<file path="src/rtl/dm_arb_pkg.sv">
// rtl/dm_arb_pkg.sv - shared widths, defaults and state encoding for the data-memory arbiter
package dm_arb_pkg;

    localparam int ADDR_W           = 9;
    localparam int DATA_W           = 16;
    localparam int STARVE_LIMIT_DEF = 4;

    typedef enum logic [1:0] {
        IDLE = 2'd0,
        WAIT = 2'd1,
        ACK  = 2'd2
    } arb_state_t;

    // Width able to hold 0..limit, never narrower than one bit.
    function automatic int cnt_width(input int limit);
        return (limit < 1) ? 1 : $clog2(limit + 1);
    endfunction

endpackage

</file>
<file path="src/rtl/dm_arb_wait_counter.sv">
// rtl/dm_arb_wait_counter.sv - saturating count of cycles an IO request has been denied
module dm_arb_wait_counter
    import dm_arb_pkg::*;
#(
    parameter int LIMIT = STARVE_LIMIT_DEF,
    parameter int CW    = cnt_width(LIMIT)
)
(
    input  logic          clk,
    input  logic          rst,
    input  logic          clr,
    input  logic          inc,
    output logic [CW-1:0] cnt,
    output logic          at_limit
);

    localparam logic [CW-1:0] LIM = CW'(LIMIT);

    always_ff @(posedge clk or posedge rst) begin
        if (rst) begin
            cnt <= '0;
        end else if (clr) begin
            cnt <= '0;
        end else if (inc && (cnt != LIM)) begin
            cnt <= cnt + 1'b1;
        end
    end

    assign at_limit = (cnt >= LIM);

endmodule

</file>
<file path="src/rtl/dm_arbiter.sv">
// rtl/dm_arbiter.sv - single-port data-memory arbiter between the core and the IO requester
module dm_arbiter
    import dm_arb_pkg::*;
#(
    parameter int STARVE_LIMIT = STARVE_LIMIT_DEF
)
(
    input  logic              clk,
    input  logic              rst,
    input  logic              core_req,
    input  logic              core_we,
    input  logic [ADDR_W-1:0] core_addr,
    input  logic [DATA_W-1:0] core_wdata,
    output logic [DATA_W-1:0] core_rdata,
    output logic              core_stall,
    input  logic              io_req,
    input  logic              io_we,
    input  logic [ADDR_W-1:0] io_addr,
    input  logic [DATA_W-1:0] io_wdata,
    output logic              io_ack,
    output logic [DATA_W-1:0] io_rdata,
    output logic [ADDR_W-1:0] dm_addr,
    output logic [DATA_W-1:0] dm_wdata,
    output logic              dm_we,
    input  logic [DATA_W-1:0] dm_rdata
);

    localparam int CW = cnt_width(STARVE_LIMIT);

    arb_state_t    state;
    arb_state_t    state_nxt;
    logic [CW-1:0] wait_cnt;
    logic          at_limit;
    logic          io_grant;
    logic          core_grant;
    logic          cnt_inc;

    // Grants are masked during reset so no memory write can slip through.
    assign io_grant   = !rst && io_req && (state != ACK) && (!core_req || at_limit);
    assign core_grant = !rst && core_req && !io_grant;
    assign core_stall = core_req && io_grant;
    assign core_rdata = dm_rdata;
    assign io_ack     = (state == ACK);
    assign cnt_inc    = io_req && !io_grant && (state != ACK);

    dm_arb_wait_counter #(
        .LIMIT (STARVE_LIMIT),
        .CW    (CW)
    ) u_wait_counter (
        .clk      (clk),
        .rst      (rst),
        .clr      (!cnt_inc),
        .inc      (cnt_inc),
        .cnt      (wait_cnt),
        .at_limit (at_limit)
    );

    always_comb begin
        dm_we    = 1'b0;
        dm_addr  = '0;
        dm_wdata = '0;
        if (io_grant) begin
            dm_we    = io_we;
            dm_addr  = io_addr;
            dm_wdata = io_wdata;
        end else if (core_grant) begin
            dm_we    = core_we;
            dm_addr  = core_addr;
            dm_wdata = core_wdata;
        end
    end

    always_ff @(posedge clk or posedge rst) begin
        if (rst) begin
            io_rdata <= '0;
        end else if (io_grant && !io_we) begin
            io_rdata <= dm_rdata;
        end
    end

    always_ff @(posedge clk or posedge rst) begin
        if (rst) begin
            state <= IDLE;
        end else begin
            state <= state_nxt;
        end
    end

    // ACK always returns to IDLE so a held request is re-evaluated as a fresh one.
    always_comb begin
        state_nxt = state;
        case (state)
            IDLE: begin
                if (io_grant) begin
                    state_nxt = ACK;
                end else if (io_req) begin
                    state_nxt = WAIT;
                end
            end
            WAIT: begin
                if (io_grant) begin
                    state_nxt = ACK;
                end else if (!io_req) begin
                    state_nxt = IDLE;
                end
            end
            ACK:     state_nxt = IDLE;
            default: state_nxt = IDLE;
        endcase
    end

endmodule

</file>
<file path="config.mk">
export PLATFORM = asap7
export DESIGN_NAME = dm_arbiter
export DESIGN_NICKNAME = d
export VERILOG_FILES = /design/src/rtl/dm_arb_pkg.sv /design/src/rtl/dm_arb_wait_counter.sv /design/src/rtl/dm_arbiter.sv
export SDC_FILE = /design/constraint.sdc
export NUM_CORES = 1
export LEC_CHECK = 0
export ABC_CLOCK_PERIOD_IN_PS = 310
export BUFFER_PORTS_ARGS = -buffer_cell BUFx2_ASAP7_75t_R
export CORE_ASPECT_RATIO = 1.1
export CORE_UTILIZATION = 40
export CORNER = BC
export DETAILED_ROUTE_END_ITERATION = 10
export PLACE_DENSITY = 0.89
export SLEW_MARGIN = 20
export SYNTH_ARGS = -nofsm -noshare
export SYNTH_HDL_FRONTEND = slang
export SYNTH_SLANG_ARGS = --single-unit
</file>
<file path="constraint.sdc">
# times in ps, capacitances in fF
create_clock -name clk -period 310 [get_ports clk]
set_input_delay 46.5 -clock clk [delete_from_list [all_inputs] [get_ports clk]]
set_output_delay 46.5 -clock clk [all_outputs]
set_load 2 [all_outputs]
</file>
==> flow_metrics.py <==
metrics = {
    "run_status": {
        "status": "finished, final reports clean",
    },
    "timing": {
        "rsz0062_at_grt": "no",
        "fmax_mhz": 3840,
        "setup_viol": 0,
        "maxSlewViolCount": 0,
        "worst_pin_slew_ps": 115,
        "worst_slack_ps": 49.4,
        "max_slew_margin_pct": 63.9,
        "holdWs_ps": 23.1,
        "min_period_over_period_pct": 84.1,
        "period_needed_ps": 261,
        "fin_skew_ps": 3.58,
        "fin_tns_setup_ps": 0,
        "final_hold_viol_count": 0,
    },
    "finish": {
        "drive_gt1_share_pct": 58.0,
        "stdcell_area_um2": 29.5,
        "syn_to_final_growth_pct": 54.7,
        "stdcell_count": 328,
        "fin_util_pct": 64.3,
        "fin_nets": 349,
        "n_antenna_cell": 0,
        "nFillCells": 257,
    },
    "setup_path": {
        "r2r-start": "u_wait_counter.cnt[2]$_DFFE_PP0P_",
        "worstPathRequired_ps": 264,
        "cp-end-kind": "output port",
        "startpoint_type": "flip-flop",
        "crit_fanout": 26,
        "worstPathArrival_ps": 214,
        "r2r-end": "io_rdata[7]$_DFFE_PP0P_",
        "reg2reg_depth": 4,
        "r2r_slack_ps": 93,
        "setup.worst_path.class": "reg -> out",
    },
    "power": {
        "internal-power_mw": 0.232,
        "combPwrFrac_pct": 45.0,
        "powerDensity_nw_per_um2": 11600,
        "vdd_ir_drop_max_mv": 2.37,
        "power.share.clock_pct": 19.6,
        "swShare_pct": 32.2,
        "p_leak_nw": 13.8,
        "p_seq_share_pct": 35.4,
        "p_switching_mw": 0.110,
        "p_total_mw": 0.341,
    },
    "logic_synthesis": {
        "ys_types": 20,
        "yosysWarnings": 1,
        "syn_area_per_cell_um2": 0.131,
        "synth_comb_area_leader": "compound AO/OA/AOI/OAI gates",
        "synth_compound_area_share_pct": 35.2,
        "yosys.area_share.adder_pct": 0,
        "synth-seq-cells": 21,
        "syn_area_um2": 19.1,
        "synth_xor_area_share_pct": 0.841,
        "synth-simple-area-share_pct": 5.50,
        "yosysSeqAreaShare_pct": 41.7,
        "netlist_instances": 146,
    },
    "global_route": {
        "gr-total-overflow": 0,
        "grt_use_total_pct": 9.15,
        "grt_pass1_wl_um": 951,
        "grt_max_degree": 31,
        "grt_pass1_vias": 1890,
    },
    "clock_network": {
        "clk_pin_slew_worst_paths_ps": 26,
        "clock-sinks": 21,
        "clock_path_buffers": 2,
        "numCtsBuffers": 3,
        "postCtsHoldBufs": 0,
        "insertion_delay_ps": 35,
        "h-tree-depth": 1,
        "cts_setup_buffers": 0,
        "cts_tree": "done",
        "cts_resized": 0,
        "root_buffer": "BUFx2",
    },
    "place": {
        "dp_slack_ps": 90.0,
        "portBuffers": 131,
        "dp_hpwl_um": 493,
        "gp_congestion": 0.612,
        "postPlaceCellArea_um2": 29.0,
        "dp.cells": 324,
    },
    "die": {
        "fp.coreArea_um2": 45.9,
        "die_y_um": 9.24,
        "die_area_um2": 79.3,
        "rows": 26,
        "initial_core_util_pct": 41.6,
        "ios": 132,
        "die-width_um": 8.58,
    },
    "hold_path": {
        "hold_end": "state[0]$_DFFE_PP0P_",
        "hold_class": "in -> reg",
        "min_path_cells": 2,
        "hold_start": "io_req",
    },
    "route": {
        "m4WireLength_um": 93,
        "drt_iter0_drc": 36,
        "drcViolationCount": 0,
        "routed_wl_um": 613,
        "wl_m2_um": 225,
        "dr.pass1.iters": 3,
        "via_per_inst": 6.18,
        "wl_m3_um": 272,
        "ant_nets": 0,
        "wl_per_cell_um": 1.87,
        "vias": 2026,
    },
    "job": {
        "maxCapViolations": 0,
    },
}
## sequential cells by signal, summed over array words and instances, names as in the netlist
name,cells
state,2
u_wait_counter.cnt,3
io_rdata,16
## layout make-up
cell class | instances | area (um2) | area share, %
inverters | 20 | 0.904 | 3.06
clock buffers | 4 | 0.452 | 1.53
multi-input cells | 76 | 7.93 | 26.9
repair buffers | 134 | 9.81 | 33.3
well taps | 52 | 1.52 | 5.14
tie cells | 21 | 0.919 | 3.11
flip-flops and latches | 21 | 7.96 | 27.0
## cell families after synthesis
logic type	count (synthesis)
flip-flops	21
AO/OA/AOI/OAI	64
AND/OR/NAND/NOR	11
XOR/XNOR	1
buffers and inverters	48
other	1
## worst max-delay path: stages, from the launching register on
cell	delay (ps)
DFFASRHQNx1	57
OA21x2	24
AOI21x1	47
AO32x1	32
BUFx2	17
## synthesized netlist by cell type
master | n | area [um2]
BUFx2 | 23 | 1.68
BUFx3 | 3 | 0.262
OAI21x1 | 1 | 0.117
AO21x1 | 17 | 1.49
AND3x1 | 4 | 0.350
OR3x1 | 1 | 0.0875
INVx2 | 2 | 0.117
NOR2x1 | 1 | 0.0875
AND4x1 | 2 | 0.204
NAND2x1 | 2 | 0.175
AO32x1 | 26 | 3.03
TIEHIx1 | 1 | 0.0437
BUFx6f | 2 | 0.292
OA211x2 | 1 | 0.117
DFFASRHQNx1 | 21 | 7.96
AOI21x1 | 2 | 0.233
XOR2x2 | 1 | 0.160
NAND2x2 | 1 | 0.146
INVx1 | 18 | 0.787
OA21x2 | 17 | 1.74
## how the worst max path moves through the flow
stage,from,end
2_1_floorplan,rst,dm_addr[3]
3_3_place_gp,rst,dm_addr[0]
3_5_place_dp,rst,dm_addr[0]
4_1_cts,state[1]$_DFFE_PP0P_,dm_addr[0]
5_1_grt,state[1]$_DFFE_PP0P_,dm_addr[1]
6_report,state[1]$_DFFE_PP0P_,dm_wdata[14]
## cell usage in the layout (no fill, tap or decap)
master	count
OAI21x1	1
AND3x1	4
AND4x1	2
AOI21x1	2
BUFx2	134
OA21x2	17
NOR2x1	1
NAND2x2	1
AO21x1	17
BUFx12	1
BUFx3	3
AO32x1	26
NAND2x1	2
TIEHIx1	21
OA211x2	1
XOR2x2	1
INVx2	2
DFFASRHQNx1	21
OR3x1	1
INVx1	18
## power groups by stage
stage	combinational, mW	sequential (mW)	clock [mW]
2_1_floorplan	0.0984	0.123	0
3_3_place_gp	0.153	0.123	0
3_5_place_dp	0.154	0.124	0
4_1_cts	0.154	0.121	0.0673
5_1_grt	0.160	0.122	0.0706
6_report	0.154	0.121	0.0669
## metal layers
metal,GRT usage (%),vias up
M3,17.1,199
M4,4.31,36
M1,-,753
M6,0,0
M2,20.7,1036
M5,2.74,2
M7,0,-
(Power assumes the default switching activity.)
